## config.mk

```make
export PLATFORM = asap7
export DESIGN_NAME = get_d_pipe_flat
export DESIGN_NICKNAME = d
export VERILOG_FILES = /design/src/rtl/get_d_pipe_pkg.sv /design/src/rtl/get_d_pipe_if.sv /design/src/rtl/get_d_pipe_sel.sv /design/src/rtl/get_d_pipe.sv /design/src/flat_wrapper.sv
export VERILOG_INCLUDE_DIRS = /design/src /design/src/rtl
export SDC_FILE = /design/constraint.sdc
export NUM_CORES = 1
export LEC_CHECK = 0
export ABC_CLOCK_PERIOD_IN_PS = 330
export BUFFER_PORTS_ARGS = -buffer_cell BUFx3_ASAP7_75t_R
export CORE_MARGIN = 2
export CORE_UTILIZATION = 45
export CORNER = BC
export DETAILED_ROUTE_END_ITERATION = 8
export HOLD_SLACK_MARGIN = 2.0
export PLACE_DENSITY = 0.83
export SETUP_SLACK_MARGIN = 50.0
export SLEW_MARGIN = 20
export SYNTH_ARGS = -nofsm -noshare
export SYNTH_HDL_FRONTEND = slang
export SYNTH_SLANG_ARGS = --single-unit
```

## constraint.sdc

```tcl
# times in ps, capacitances in fF
create_clock -name clk -period 330 [get_ports clk]
set_input_delay 66 -clock clk [delete_from_list [all_inputs] [get_ports clk]]
set_output_delay 66 -clock clk [all_outputs]
set_load 1 [all_outputs]
```

## src/rtl/bkm_defs.vh

```
// Selection thresholds and range limit for the BKM digit selector, in units of 1/16,
// together with the mode and signed-digit encodings shared by the pipeline.
localparam int E_DX_NEG  = -6;
localparam int E_DX_POS  = 4;
localparam int E_DY_NEG  = -4;
localparam int E_DY_POS  = 4;
localparam int L_NEG     = -8;
localparam int L_POS     = 8;
localparam int RANGE_LIM = 48;

localparam logic       MODE_E   = 1'b0;
localparam logic       MODE_L   = 1'b1;
localparam logic [1:0] DIG_NEG  = 2'b11;
localparam logic [1:0] DIG_ZERO = 2'b00;
localparam logic [1:0] DIG_POS  = 2'b01;

```

## src/rtl/get_d_pipe_pkg.sv

```systemverilog
// Shared definitions for the get_d digit-selection pipeline.
package get_d_pipe_pkg;
`include "bkm_defs.vh"

  typedef enum logic {
    MODE_EXP = MODE_E,
    MODE_LOG = MODE_L
  } mode_e;

  // neg and pos are mutually exclusive by construction of the thresholds.
  function automatic logic [1:0] digit_enc(input logic neg, input logic pos);
    if (neg) begin
      return DIG_NEG;
    end
    if (pos) begin
      return DIG_POS;
    end
    return DIG_ZERO;
  endfunction
endpackage

```

## src/rtl/get_d_pipe_if.sv

```systemverilog
// Input/output handshake bundle of the get_d pipeline.
interface get_d_pipe_if #(
  parameter int W     = 16,
  parameter int TAG_W = 4
);
  logic                    in_valid;
  logic                    in_ready;
  logic                    in_mode;
  logic signed [W-1:0]     in_u;
  logic signed [W-1:0]     in_v;
  logic [TAG_W-1:0]        in_tag;
  logic                    out_valid;
  logic                    out_ready;
  logic [1:0]              out_d_x;
  logic [1:0]              out_d_y;
  logic                    out_err;
  logic [TAG_W-1:0]        out_tag;

  modport master (
    output in_valid, in_mode, in_u, in_v, in_tag, out_ready,
    input  in_ready, out_valid, out_d_x, out_d_y, out_err, out_tag
  );

  modport slave (
    input  in_valid, in_mode, in_u, in_v, in_tag, out_ready,
    output in_ready, out_valid, out_d_x, out_d_y, out_err, out_tag
  );
endinterface

```

## src/rtl/get_d_pipe_sel.sv

```systemverilog
// Combinational digit selection from 1/16-resolution estimates; axis 0 is x (u), axis 1 is y (v).
module get_d_sel
  import get_d_pipe_pkg::*;
#(
  parameter int ET_W = 7
) (
  input  mode_e                  mode,
  input  logic signed [ET_W-1:0] u_t,
  input  logic signed [ET_W-1:0] v_t,
  output logic [1:0]             d_x,
  output logic [1:0]             d_y,
  output logic                   err
);

  for (genvar gi = 0; gi < 2; gi++) begin : g_axis
    localparam int E_NEG = (gi == 0) ? E_DX_NEG : E_DY_NEG;
    localparam int E_POS = (gi == 0) ? E_DX_POS : E_DY_POS;

    int         est;
    logic [1:0] dig;
    logic       oor;

    assign est = (gi == 0) ? int'(u_t) : int'(v_t);

    // L-mode selects the opposite sign to E-mode on a symmetric threshold.
    always_comb begin
      dig = DIG_ZERO;
      if (mode == MODE_EXP) begin
        dig = digit_enc(est <= E_NEG, est >= E_POS);
      end else begin
        dig = digit_enc(est >= L_POS, est <= L_NEG);
      end
      oor = (est >= RANGE_LIM) || (est < -RANGE_LIM);
    end
  end

  assign d_x = g_axis[0].dig;
  assign d_y = g_axis[1].dig;
  assign err = g_axis[0].oor | g_axis[1].oor;

endmodule

```

## src/rtl/get_d_pipe.sv

```systemverilog
// Two-stage BKM digit-selection pipeline: S1 registers truncated estimates, S2 registers
// the selected digits; fully pipelined with valid/ready backpressure and an error counter.
module get_d_pipe
  import get_d_pipe_pkg::*;
#(
  parameter int W     = 16,
  parameter int FRAC  = W - 3,
  parameter int TAG_W = 4,
  parameter int CNT_W = 8
) (
  input  logic             clk,
  input  logic             rst,
  input  logic             ena,
  input  logic             clr_cnt,
  get_d_pipe_if.slave      bus,
  output logic [CNT_W-1:0] err_cnt
);

  localparam int SH   = FRAC - 4;
  localparam int ET_W = W - SH;

  logic                   s1_valid_reg;
  logic signed [ET_W-1:0] s1_u_reg;
  logic signed [ET_W-1:0] s1_v_reg;
  mode_e                  s1_mode_reg;
  logic [TAG_W-1:0]       s1_tag_reg;

  logic                   s2_valid_reg;
  logic [1:0]             s2_dx_reg;
  logic [1:0]             s2_dy_reg;
  logic                   s2_err_reg;
  logic [TAG_W-1:0]       s2_tag_reg;
  logic [CNT_W-1:0]       err_cnt_reg;

  logic [1:0]             sel_dx;
  logic [1:0]             sel_dy;
  logic                   sel_err;
  logic                   s2_adv;
  logic                   s1_adv;
  logic                   out_fire;

  assign s2_adv   = ~s2_valid_reg | bus.out_ready;
  assign s1_adv   = ~s1_valid_reg | s2_adv;
  assign out_fire = s2_valid_reg & bus.out_ready;

  assign bus.in_ready = ena & ~rst & s1_adv;

  get_d_sel #(.ET_W(ET_W)) u_sel (
    .mode (s1_mode_reg),
    .u_t  (s1_u_reg),
    .v_t  (s1_v_reg),
    .d_x  (sel_dx),
    .d_y  (sel_dy),
    .err  (sel_err)
  );

  // Arithmetic shift of the signed residual gives the two's-complement floor to 1/16.
  always_ff @(posedge clk) begin
    if (rst) begin
      s1_valid_reg <= 1'b0;
      s1_u_reg     <= '0;
      s1_v_reg     <= '0;
      s1_mode_reg  <= MODE_EXP;
      s1_tag_reg   <= '0;
      s2_valid_reg <= 1'b0;
      s2_dx_reg    <= DIG_ZERO;
      s2_dy_reg    <= DIG_ZERO;
      s2_err_reg   <= 1'b0;
      s2_tag_reg   <= '0;
      err_cnt_reg  <= '0;
    end else if (ena) begin
      if (s1_adv) begin
        s1_valid_reg <= bus.in_valid;
        if (bus.in_valid) begin
          s1_u_reg    <= ET_W'(bus.in_u >>> SH);
          s1_v_reg    <= ET_W'(bus.in_v >>> SH);
          s1_mode_reg <= mode_e'(bus.in_mode);
          s1_tag_reg  <= bus.in_tag;
        end
      end
      if (s2_adv) begin
        s2_valid_reg <= s1_valid_reg;
        if (s1_valid_reg) begin
          s2_dx_reg  <= sel_dx;
          s2_dy_reg  <= sel_dy;
          s2_err_reg <= sel_err;
          s2_tag_reg <= s1_tag_reg;
        end
      end
      if (clr_cnt) begin
        err_cnt_reg <= '0;
      end else if (out_fire && s2_err_reg && (err_cnt_reg != '1)) begin
        err_cnt_reg <= err_cnt_reg + CNT_W'(1);
      end
    end
  end

  assign bus.out_valid = s2_valid_reg;
  assign bus.out_d_x   = s2_dx_reg;
  assign bus.out_d_y   = s2_dy_reg;
  assign bus.out_err   = s2_err_reg;
  assign bus.out_tag   = s2_tag_reg;
  assign err_cnt       = err_cnt_reg;

endmodule

```

## src/flat_wrapper.sv

```systemverilog
// flat-port wrapper written by rule: the top's interface ports become plain ports
module get_d_pipe_flat import get_d_pipe_pkg::*;
#(
  parameter int W     = 16,
  parameter int FRAC  = W - 3,
  parameter int TAG_W = 4,
  parameter int CNT_W = 8
)
  (clk, rst, ena, clr_cnt, err_cnt, bus_in_valid, bus_in_mode, bus_in_u, bus_in_v, bus_in_tag, bus_out_ready, bus_in_ready, bus_out_valid, bus_out_d_x, bus_out_d_y, bus_out_err, bus_out_tag);
  get_d_pipe_if #(.W(W), .TAG_W(TAG_W)) bus_i ();
  input  logic clk;
  input  logic rst;
  input  logic ena;
  input  logic clr_cnt;
  output logic [CNT_W-1:0] err_cnt;
  input wire logic [$bits(bus_i.in_valid)-1:0] bus_in_valid;
  input wire logic [$bits(bus_i.in_mode)-1:0] bus_in_mode;
  input wire logic [$bits(bus_i.in_u)-1:0] bus_in_u;
  input wire logic [$bits(bus_i.in_v)-1:0] bus_in_v;
  input wire logic [$bits(bus_i.in_tag)-1:0] bus_in_tag;
  input wire logic [$bits(bus_i.out_ready)-1:0] bus_out_ready;
  output wire logic [$bits(bus_i.in_ready)-1:0] bus_in_ready;
  output wire logic [$bits(bus_i.out_valid)-1:0] bus_out_valid;
  output wire logic [$bits(bus_i.out_d_x)-1:0] bus_out_d_x;
  output wire logic [$bits(bus_i.out_d_y)-1:0] bus_out_d_y;
  output wire logic [$bits(bus_i.out_err)-1:0] bus_out_err;
  output wire logic [$bits(bus_i.out_tag)-1:0] bus_out_tag;
  assign bus_i.in_valid = bus_in_valid;
  assign bus_i.in_mode = bus_in_mode;
  assign bus_i.in_u = bus_in_u;
  assign bus_i.in_v = bus_in_v;
  assign bus_i.in_tag = bus_in_tag;
  assign bus_i.out_ready = bus_out_ready;
  assign bus_in_ready = bus_i.in_ready;
  assign bus_out_valid = bus_i.out_valid;
  assign bus_out_d_x = bus_i.out_d_x;
  assign bus_out_d_y = bus_i.out_d_y;
  assign bus_out_err = bus_i.out_err;
  assign bus_out_tag = bus_i.out_tag;
  get_d_pipe #(.W(W), .FRAC(FRAC), .TAG_W(TAG_W), .CNT_W(CNT_W)) u_core (.clk(clk), .rst(rst), .ena(ena), .clr_cnt(clr_cnt), .bus(bus_i), .err_cnt(err_cnt));
endmodule
```

==> results of run 1 <==
-- synthesized netlist by cell type --
master,number,area share
AND2x2,2,0.0064
AND3x1,7,0.022
AND4x1,1,0.0037
AND4x2,1,0.0043
AO21x1,11,0.035
AOI211x1,5,0.032
AOI21x1,3,0.013
AOI22x1,2,0.011
BUFx2,8,0.021
BUFx3,4,0.013
BUFx6f,1,0.0053
DFFHQNx1,38,0.41
INVx1,28,0.045
NAND2x1,28,0.090
NAND2x2,1,0.0053
NAND3x1,3,0.018
NOR2x1,11,0.035
OA211x2,32,0.14
OA21x2,2,0.0075
OAI22x1,1,0.0053
OR2x2,2,0.0064
OR3x1,13,0.042
OR3x2,1,0.0037
OR4x1,5,0.019
OR5x1,3,0.013
-- metal layers --
metal | vias up | GRT usage | routed length [um]
M4 | 24 | 0.02672 | 57
M1 | 817 | - | -
M2 | 1056 | 0.09933 | 201
M7 | - | 0 | 0
M5 | 0 | 0.01612 | 21
M6 | 0 | 0 | 0
M3 | 111 | 0.07940 | 226
-- where the power goes --
group	internal [mW]	switching [mW]
sequential	0.183	0.00932
combinational	0.0298	0.0233
clock	0.0282	0.0537
total	0.241	0.0863
-- worst min path at each step --
stage               depth (start not counted)                            endpoint                          startpoint
global route                                3    u_core.s1_valid_reg$_SDFFE_PP0P_                        bus_in_valid
floorplan                                   1  u_core.bus.out_d_y[0]$_SDFFE_PP0P_  u_core.bus.out_d_y[0]$_SDFFE_PP0P_
detailed placement                          1  u_core.bus.out_d_x[1]$_SDFFE_PP0P_  u_core.bus.out_d_x[1]$_SDFFE_PP0P_
CTS                                         3    u_core.s1_valid_reg$_SDFFE_PP0P_                        bus_in_valid
global placement                            1  u_core.bus.out_d_y[0]$_SDFFE_PP0P_  u_core.bus.out_d_y[0]$_SDFFE_PP0P_
finish                                      3    u_core.s1_valid_reg$_SDFFE_PP0P_                        bus_in_valid
-- per-stage QoR --
| step | setup slack (ps) | std cells | hold slack (ps) | util | area, um^2 |
|---|---|---|---|---|---|
| 3_5_place_dp | 101.0 | 301 | 40.46 | 0.5450 | 31.81 |
| 6_report | 111.7 | 308 | 40.17 | 0.5537 | 32.32 |
| 4_1_cts | 109.2 | 308 | 39.20 | 0.5537 | 32.32 |
| 5_1_grt | 104.0 | 308 | 37.31 | 0.5537 | 32.32 |
| 2_1_floorplan | 122.1 | 213 | 39.04 | - | 27.26 |
| 3_3_place_gp | 101.5 | 301 | 40.35 | 0.5450 | 31.81 |
-- cell families (layout without fill, tap and decap cells) --
logic type	after synthesis	in the layout	synth area share
buffers and inverters	41	80	0.08449
AOI/OAI and AO/OA	56	56	0.2406
and+or+nand+nor	78	78	0.2684
DFF	38	38	0.4064
-- layout make-up --
class / count / area (um^2) / area share
inverter: 28 / 1.225 / 0.03789
sequential: 38 / 11.08 / 0.3428
tap: 56 / 1.633 / 0.05052
timing repair buffer: 45 / 3.995 / 0.1236
clock buffer: 7 / 0.5103 / 0.01579
multi-input combinational: 134 / 13.88 / 0.4294
-- worst max-delay path, cell delays in order, from the launching register on --
cell	delay (ps)
DFFHQNx1	55
OR3x1	30
AND3x1	16
BUFx3	13
==> impl_results.md, run 1 <==
- Status: complete, no violations
- Die Area: 138.8 um^2
- Yosys warns: 1
- Vias/cell: 6.519
- Fmax: 4.581 GHz
- Setup CP Type: reg -> out
- Post-route ant nets: 0
- Max reg flops: 8
- Hold Crit Class: in -> reg
- Clock Tree Buf Depth: 2
- Max_slew headroom: 0.7439
- RSZ-0062 raised after global routing: false
- Post-synthesis sequential area ratio: 0.4064
- Reg clk slew, reported paths: 23 ps
- Share of layout cells above drive strength 1: 0.3690
- Die height: 11.78 um
- Die width: 11.78 um
- DR iter-0 viols: 63
- TNS Setup: 0 ps
- Startpoint types: flip-flop
- Wire per inst: 1.646 um
- Core Area: 58.38 um^2
- Final Slew Violations: 0
- First-pass GRT wire length: 816 um
- Setup crit end: bus_in_ready
- Row Count: 28
- Diode count: 0
- Worst vdd ir: 0.002163 V
- Clk sinks: 38
- Commonest non-fill, non-tap cell in the layout: BUFx3
- Average cell area after synthesis: 0.1280 um^2
- Worst Path Required: 264 ps
- Worst Skew: 2.648 ps
- Commonest non-fill, non-tap cells in the layout: BUFx3, DFFHQNx1, OA211x2, INVx1, NAND2x1
- TritonCTS clock tree: done
- Final Setup Violations: 0
- Overall Power: 0.3273 mW
- CTS-repair resized insts: 0
- Period utilization: 0.6615
- R2r endpoint: u_core.s1_u_reg[1]$_SDFFE_PP0P_
- Clock latency on the worst-skew pair: 38 ps
- CTS buffer count: 5
- Crit path DAT: 152 ps
- Post-CTS Setup Inserts: 0
- Max Cap Viol: 0
- H-tree depth: 2
- Number of I/O port buffers: 43
- CTS root buf: BUFx2
- Hold-fix buffers, CTS: 0
- Least-Margin Pin Slew: 81.96 ps
- Vias: 2008
- Cell variety after synth: 25
- Leakage: 19.76 nW
- Crit. Startpoint: u_core.bus.out_valid$_SDFFE_PP0P_
- # IOs: 62
- Final net count: 295
- CP Capture Type: primary output
- PD cells: 10130 mW/mm^2
- Total GRT Usage: 0.04499
- Fill cells: 300
- DRC viols: 0
- TritonRoute pass-1 iters: 4
- Largest net degree at the start of global routing: 29
- Register bit total from synthesis: 38
- Hold Fails Final Rpt: 0
- Reg2reg start: u_core.bus.out_valid$_SDFFE_PP0P_
- Syn-to-layout area delta: 18.55%
- Post-DP HPWL: 396.9 um
- Crit path max fanout: 6
- Mapped Area: 27.27 um^2
- R2R cell count: 5
- Min cycle time layout: 218.3 ps
- Post-Route WL: 507 um
- Initial Util: 0.4670
- Worst reg-to-reg setup slack: 124 ps
- Number of global-route vias before repair: 1808
- RD Place Congestion: 0.5355
- Overflow after GRT: 0
- Mapped Nets: 256
- Synth Instances: 213
Power figures use the tool's default switching activity.
==> run 2, diff against run 1 <==
--- a/config.mk
+++ b/config.mk
@@ -6,14 +6,14 @@
 export SDC_FILE = /design/constraint.sdc
 export NUM_CORES = 1
 export LEC_CHECK = 0
-export ABC_CLOCK_PERIOD_IN_PS = 330
+export ABC_CLOCK_PERIOD_IN_PS = 200
 export BUFFER_PORTS_ARGS = -buffer_cell BUFx3_ASAP7_75t_R
 export CORE_MARGIN = 2
 export CORE_UTILIZATION = 45
 export CORNER = BC
 export DETAILED_ROUTE_END_ITERATION = 8
 export HOLD_SLACK_MARGIN = 2.0
-export PLACE_DENSITY = 0.83
+export PLACE_DENSITY = 0.86
 export SETUP_SLACK_MARGIN = 50.0
 export SLEW_MARGIN = 20
 export SYNTH_ARGS = -nofsm -noshare
==> constraint.sdc (replaced) <==
# times in ps, capacitances in fF
create_clock -name clk -period 200 [get_ports clk]
set_input_delay 40 -clock clk [delete_from_list [all_inputs] [get_ports clk]]
set_output_delay 40 -clock clk [all_outputs]
set_load 1 [all_outputs]
==> run 2 against run 1 <==
- critical endpoint unchanged
- die area did not move
- highest routed layer unchanged
- non-clock buffer count grew 54
- register-to-register slack lost 100 ps
- global-route usage rose by 0.84 points
- flip-flop and latch count unchanged
- worst setup slack worse by 89 ps
- clock-buffer cell count is the same
- clock skew rose by 1.2 ps
- via count grew 15%
- core utilization grew 11 points
- sequential share of layout area is 5.6 points lower
==> impl_results.md, run 2 (synthesis results as in run 1) <==
- Reg2reg start: u_core.err_cnt[0]$_SDFFE_PP0P_
- Area taken by multi-input logic gates: 14.03 um^2
- CTS root buf: BUFx2
- PD cells: 18160 mW/mm^2
- Clock Tree Buf Depth: 2
- Overflow after GRT: 0
- Crit path DAT: 138 ps
- Post-Route WL: 639 um
- R2R cell count: 5
- Setup crit end: bus_in_ready
- DR iter-0 viols: 49
- Max reg flops: 8
- Crit path cell chain: OR3x1, AND3x1, BUFx3
- TritonCTS clock tree: done
- TNS Setup: 0 ps
- Slowest cell on crit path: DFFHQNx2
- Commonest non-fill, non-tap cell in the layout: BUFx3
- CTS buffer count: 5
- Fill cells: 278
- Die width: 11.78 um
- Syn-to-layout area delta: 41.92%
- Flip-flop and latch area: 11.11 um^2
- Diode count: 0
- Final Setup Violations: 0
- Vias: 2308
- TritonRoute pass-1 iters: 4
- Number of global-route vias before repair: 2128
- Min cycle time layout: 177.8 ps
- First-pass GRT wire length: 961 um
- Least-Margin Pin Slew: 46.42 ps
- Crit. Startpoint: u_core.bus.out_valid$_SDFFE_PP0P_
- Crit path max fanout: 2
- Fmax: 5.625 GHz
- Period utilization: 0.8889
- Worst Path Required: 160 ps
- Crit path largest cell delay: 46 ps
- Max_slew headroom: 0.8549
- Final net count: 349
- Dpl ws: 11.24 ps
- DRC viols: 0
- Commonest non-fill, non-tap cells in the layout: BUFx3, DFFHQNx1, OA211x2, NAND2x1, INVx1
- Leakage: 28.70 nW
- Setup CP Type: reg -> out
- Clock latency on the worst-skew pair: 41 ps
- Largest net degree at the start of global routing: 29
- Final Slew Violations: 0
- Number of I/O port buffers: 43
- Post-DP HPWL: 408.4 um
- Status: complete, no violations
- R2r endpoint: u_core.err_cnt[6]$_SDFFE_PP0P_
- Die Area: 138.8 um^2
- Worst Skew: 3.885 ps
- H-tree depth: 2
- # IOs: 62
- Startpoint types: flip-flop
- Hold Fails Final Rpt: 0
- Worst setup margin: 22.22 ps
- CP Capture Type: primary output
- Initial Util: 0.4670
- Post-route ant nets: 0
- Row Count: 28
- RSZ-0062 raised after global routing: true
- RD Place Congestion: 0.5445
- Hold-fix buffers, CTS: 0
- Reg clk slew, reported paths: 28 ps
- Worst reg-to-reg setup slack: 24 ps
- Die height: 11.78 um
- Share of layout cells above drive strength 1: 0.5309
- Clk sinks: 38
- Vias/cell: 6.358
- Core Area: 58.38 um^2
- Total GRT Usage: 0.05337
- Max Cap Viol: 0
- Worst vdd ir: 0.004473 V
- Hold Crit Class: in -> reg
- Wire per inst: 1.760 um
[run 2: cell types whose count changed in the layout (fill, tap and decap cells not counted), moves of 2 or more]
cell | before | now
BUFx3 | 44 | 89
OR3x2 | 1 | 3
BUFx24 | 0 | 2
DFFHQNx2 | 0 | 2
INVx2 | 0 | 7
BUFx6f | 1 | 8
INVx3 | 0 | 3
DFFHQNx1 | 38 | 36
OR3x1 | 13 | 11
INVx1 | 28 | 19
[run 2: how the worst min path moves through the flow]
stage	startpoint	endpoint	slack [ps]	cells after the start
floorplan	u_core.bus.out_d_y[0]$_SDFFE_PP0P_	u_core.bus.out_d_y[0]$_SDFFE_PP0P_	39	1
global placement	u_core.bus.out_d_y[1]$_SDFFE_PP0P_	u_core.bus.out_d_y[1]$_SDFFE_PP0P_	40	1
detailed placement	u_core.bus.out_d_y[0]$_SDFFE_PP0P_	u_core.bus.out_d_y[0]$_SDFFE_PP0P_	40	1
CTS	bus_in_valid	u_core.s1_valid_reg$_SDFFE_PP0P_	12	3
global route	bus_in_valid	u_core.s1_valid_reg$_SDFFE_PP0P_	12	3
finish	bus_in_valid	u_core.s1_valid_reg$_SDFFE_PP0P_	13	3
[run 2: worst max-delay path: cells and delay by family, from the launching register on]
kind,cells,cell delay [ps]
AND/OR/NAND/NOR,2,39
buffers and inverters,1,13
flip-flops,1,46
[run 2: final cells by class]
| class | count | share of cell area |
|---|---|---|
| multi-input cells | 134 | 0.3625 |
| clock buffers | 7 | 0.03203 |
| flip-flops and latches | 38 | 0.2871 |
| well taps | 56 | 0.04220 |
| inverters | 28 | 0.03580 |
| clock inverters | 1 | 0.001884 |
| repair buffers | 99 | 0.2385 |
[run 2: repair_timing]
item                                   in CTS  in global routing
gates cloned                                2                  1
setup buffers                              25                 18
resized for setup                          18                  9
setup endpoints to repair                  42                 50
endpoints found under the hold margin       0                  0
pin swaps                                  11                 14
[run 2: layer usage]
metal / vias to the layer above / wire [um] / track usage
M7: - / 0 / 0
M2: 1248 / 230 / 0.1029
M1: 926 / - / -
M5: 0 / 24 / 0.01821
M6: 0 / 0 / 0
M3: 107 / 325 / 0.1122
M4: 27 / 59 / 0.02585
[run 2: power breakdown]
| part | total, mW | internal [mW] | switching, mW |
|---|---|---|---|
| clock | 0.276 | 0.170 | 0.106 |
| combinational | 0.111 | 0.0645 | 0.0460 |
| sequential | 0.316 | 0.302 | 0.0138 |
| total | 0.703 | 0.536 | 0.166 |
[run 2: metrics by stage]
step	instances	power [mW]	hold slack, ps	utilization	cell area (um^2)
after floorplan	213	0.3963	39.04	-	27.60
after global placement	309	0.4179	40.37	0.5574	32.54
after detailed placement	309	0.4190	40.35	0.5574	32.54
after CTS	344	0.6965	11.70	0.6284	36.68
after global routing	363	0.7178	11.89	0.6628	38.70
final	363	0.7028	12.59	0.6628	38.70
==> run 3, diff against run 2 <==
--- a/config.mk
+++ b/config.mk
@@ -18,4 +18,6 @@
 export SLEW_MARGIN = 20
 export SYNTH_ARGS = -nofsm -noshare
 export SYNTH_HDL_FRONTEND = slang
+export SYNTH_HIERARCHICAL = 1
+export SYNTH_MINIMUM_KEEP_SIZE = 0
 export SYNTH_SLANG_ARGS = --single-unit
==> run 3 against run 2 <==
- core utilization fell by 3.6 points
- largest cell class unchanged
- area after synthesis up 5.9%
- non-clock buffer count fell by 14
==> impl_results.md, run 3 <==
- Top cell type's share of synthesized area: 0.3838
- DRC viols: 0
- Post-synthesis xor/xnor area fraction: 0
- Worst reg-to-reg setup slack: 26 ps
- Diode count: 0
- Largest net degree at the start of global routing: 32
- Overflow after GRT: 0
- PD cells: 15770 mW/mm^2
- Clk sinks: 38
- Row Count: 29
- Simple-gate area share of the yosys netlist: 0.2535
- Synth top cells by count: INVx1, DFFHQNx1, OA211x2
- Crit path max fanout: 2
- Reg clk slew, reported paths: 26 ps
- Commonest non-fill, non-tap cell in the layout: BUFx3
- # IOs: 62
- Startpoint types: flip-flop
- Post-route ant nets: 0
- Post-synthesis adder-cell area fraction: 0.004545
- Hold-fix buffers, CTS: 0
- Fmax: 5.584 GHz
- Overall Power: 0.6148 mW
- Number of I/O port buffers: 43
- TNS Setup: 0 ps
- Worst vdd ir: 0.004337 V
- Leading area contributor after synthesis: DFFHQNx1
- Crit. Startpoint: u_core/bus.out_valid$_SDFFE_PP0P_
- Final Slew Violations: 0
- Share of async-settable or async-resettable flops after synthesis: 0
- Synth Instances: 233
- Leakage: 28.07 nW
- Status: complete, no violations
- Die height: 12.01 um
- First-pass GRT wire length: 1008 um
- Hold Crit Class: in -> reg
- Cell variety after synth: 28
- Largest family of logic cells by synthesized area: simple AND/OR/NAND/NOR gates
- Worst Skew: 2.910 ps
- Vias: 2412
- Post-Route WL: 676 um
- Count leader, synth: INVx1
- Total GRT Usage: 0.05212
- Dpl cell area: 33.72 um^2
- Syn-to-layout area delta: 35.05%
- Clock Tree Buf Depth: 2
- Average cell area after synthesis: 0.1239 um^2
- TritonRoute pass-1 iters: 4
- RD Place Congestion: 0.5244
- Wire per inst: 1.817 um
- RSZ-0062 raised after global routing: true
- Post-synthesis sequential area ratio: 0.3838
- CTS buffer count: 5
- Yosys warns: 34
- Mapped Nets: 276
- Final net count: 356
- Reg2reg start: u_core/bus.out_valid$_SDFFE_PP0P_
- Max Cap Viol: 0
- Final Setup Violations: 0
- Max reg flops: 8
- Vias/cell: 6.484
- Worst Path Required: 160 ps
- Core Area: 62.15 um^2
- Dominant cells by area after synthesis: DFFHQNx1, OA211x2, NAND2x1, INVx1, OR4x1
- DR iter-0 viols: 122
- Commonest non-fill, non-tap cells in the layout: BUFx3, DFFHQNx1, OA211x2, INVx1, NAND2x1
- Crit path DAT: 139 ps
- CP Capture Type: primary output
- Top FF cell, synth: DFFHQNx1
- Period utilization: 0.8955
- Max_slew headroom: 0.8616
- Number of global-route vias before repair: 2190
- R2r endpoint: u_core/s1_v_reg[4]$_SDFFE_PP0P_
- Least-Margin Pin Slew: 44.30 ps
- Share of layout cells above drive strength 1: 0.5191
- Register bit total from synthesis: 38
- TritonCTS clock tree: done
- Mapped Area: 28.87 um^2
- Min cycle time layout: 179.1 ps
- R2R cell count: 7
- Die width: 12.01 um
- Setup crit end: bus_in_ready
- Hold Fails Final Rpt: 0
- Clock latency on the worst-skew pair: 39 ps
- Compound-Gate Fraction of Synth Area: 0.2470
- H-tree depth: 2
- Initial Util: 0.4645
- Fin util: 0.6273
- CTS root buf: BUFx2
- Die Area: 144.2 um^2
- Setup CP Type: reg -> out
- Post-DP HPWL: 425 um
- Fin area: 38.99 um^2
## run 3: cell types whose count changed after synthesis, sizes merged, moves of 3 or more
cell,delta
INV,+14
OR4,+6
OAI21,+4
AOI21,+3
AOI211,-3
NOR2,-3
## run 3: worst min path at each step
stage | from | endpoint | slack (ps) | cells after the start
2_1_floorplan | u_core/err_cnt[7]$_SDFFE_PP0P_ | u_core/err_cnt[7]$_SDFFE_PP0P_ | 37 | 1
3_3_place_gp | u_core/err_cnt[7]$_SDFFE_PP0P_ | u_core/err_cnt[7]$_SDFFE_PP0P_ | 39 | 1
3_5_place_dp | u_core/err_cnt[7]$_SDFFE_PP0P_ | u_core/err_cnt[7]$_SDFFE_PP0P_ | 39 | 1
4_1_cts | rst | u_core/err_cnt[4]$_SDFFE_PP0P_ | 12 | 2
5_1_grt | rst | u_core/err_cnt[4]$_SDFFE_PP0P_ | 11 | 2
6_report | rst | u_core/err_cnt[4]$_SDFFE_PP0P_ | 12 | 2
## run 3: what timing repair did
item	CTS	global route
setup buffers	21	11
pin swaps	14	21
endpoints found under the setup margin	45	47
hold endpoints to repair	0	0
gates cloned	3	1
gates resized for setup	21	18
## run 3: logic make-up (layout without fill, tap and decap cells)
group,count (synthesis),after routing
buffers and inverters,55,135
adders and majority gates,1,1
and+or+nand+nor,78,79
AOI/OAI and AO/OA,61,61
DFF,38,38
## run 3: metal layers
metal  vias to the layer above  wire (um)  GRT usage
M1                         963          -          -
M2                        1293        257     0.1122
M3                         124        324    0.09775
M4                          32         55    0.01997
M5                           0         39    0.02521
M6                           0          0          0
M7                           -          0          0
## run 3: report_power, final
| part | switching, mW | internal [mW] |
|---|---|---|
| Clock | 0.0971 | 0.0858 |
| Combinational | 0.0549 | 0.0664 |
| Sequential | 0.00937 | 0.301 |
| Total | 0.161 | 0.453 |
## run 3: through the flow
stage	std cells	hold WS [ps]	setup slack [ps]
after floorplan	233	37.42	26.36
after global placement	328	38.75	25.13
after detailed placement	328	38.74	24.65
after CTS	360	11.94	22.21
after global routing	372	10.64	16.05
final	372	12.19	20.90
## run 3: layout make-up
class                           instances  area (um^2)
Fill cell                             301        23.17
Tap cell                               58        1.691
Timing Repair Buffer                   85        8.194
Sequential cell                        38        11.15
Clock buffer                            8       0.7873
Inverter                               42        2.114
Multi-Input combinational cell        141        15.05
## run 3: worst max-delay path, cell delays in order (launching register included)
cell and delay (ps):
DFFHQNx2 47, OR3x1 25, AND3x1 15, BUFx3 13
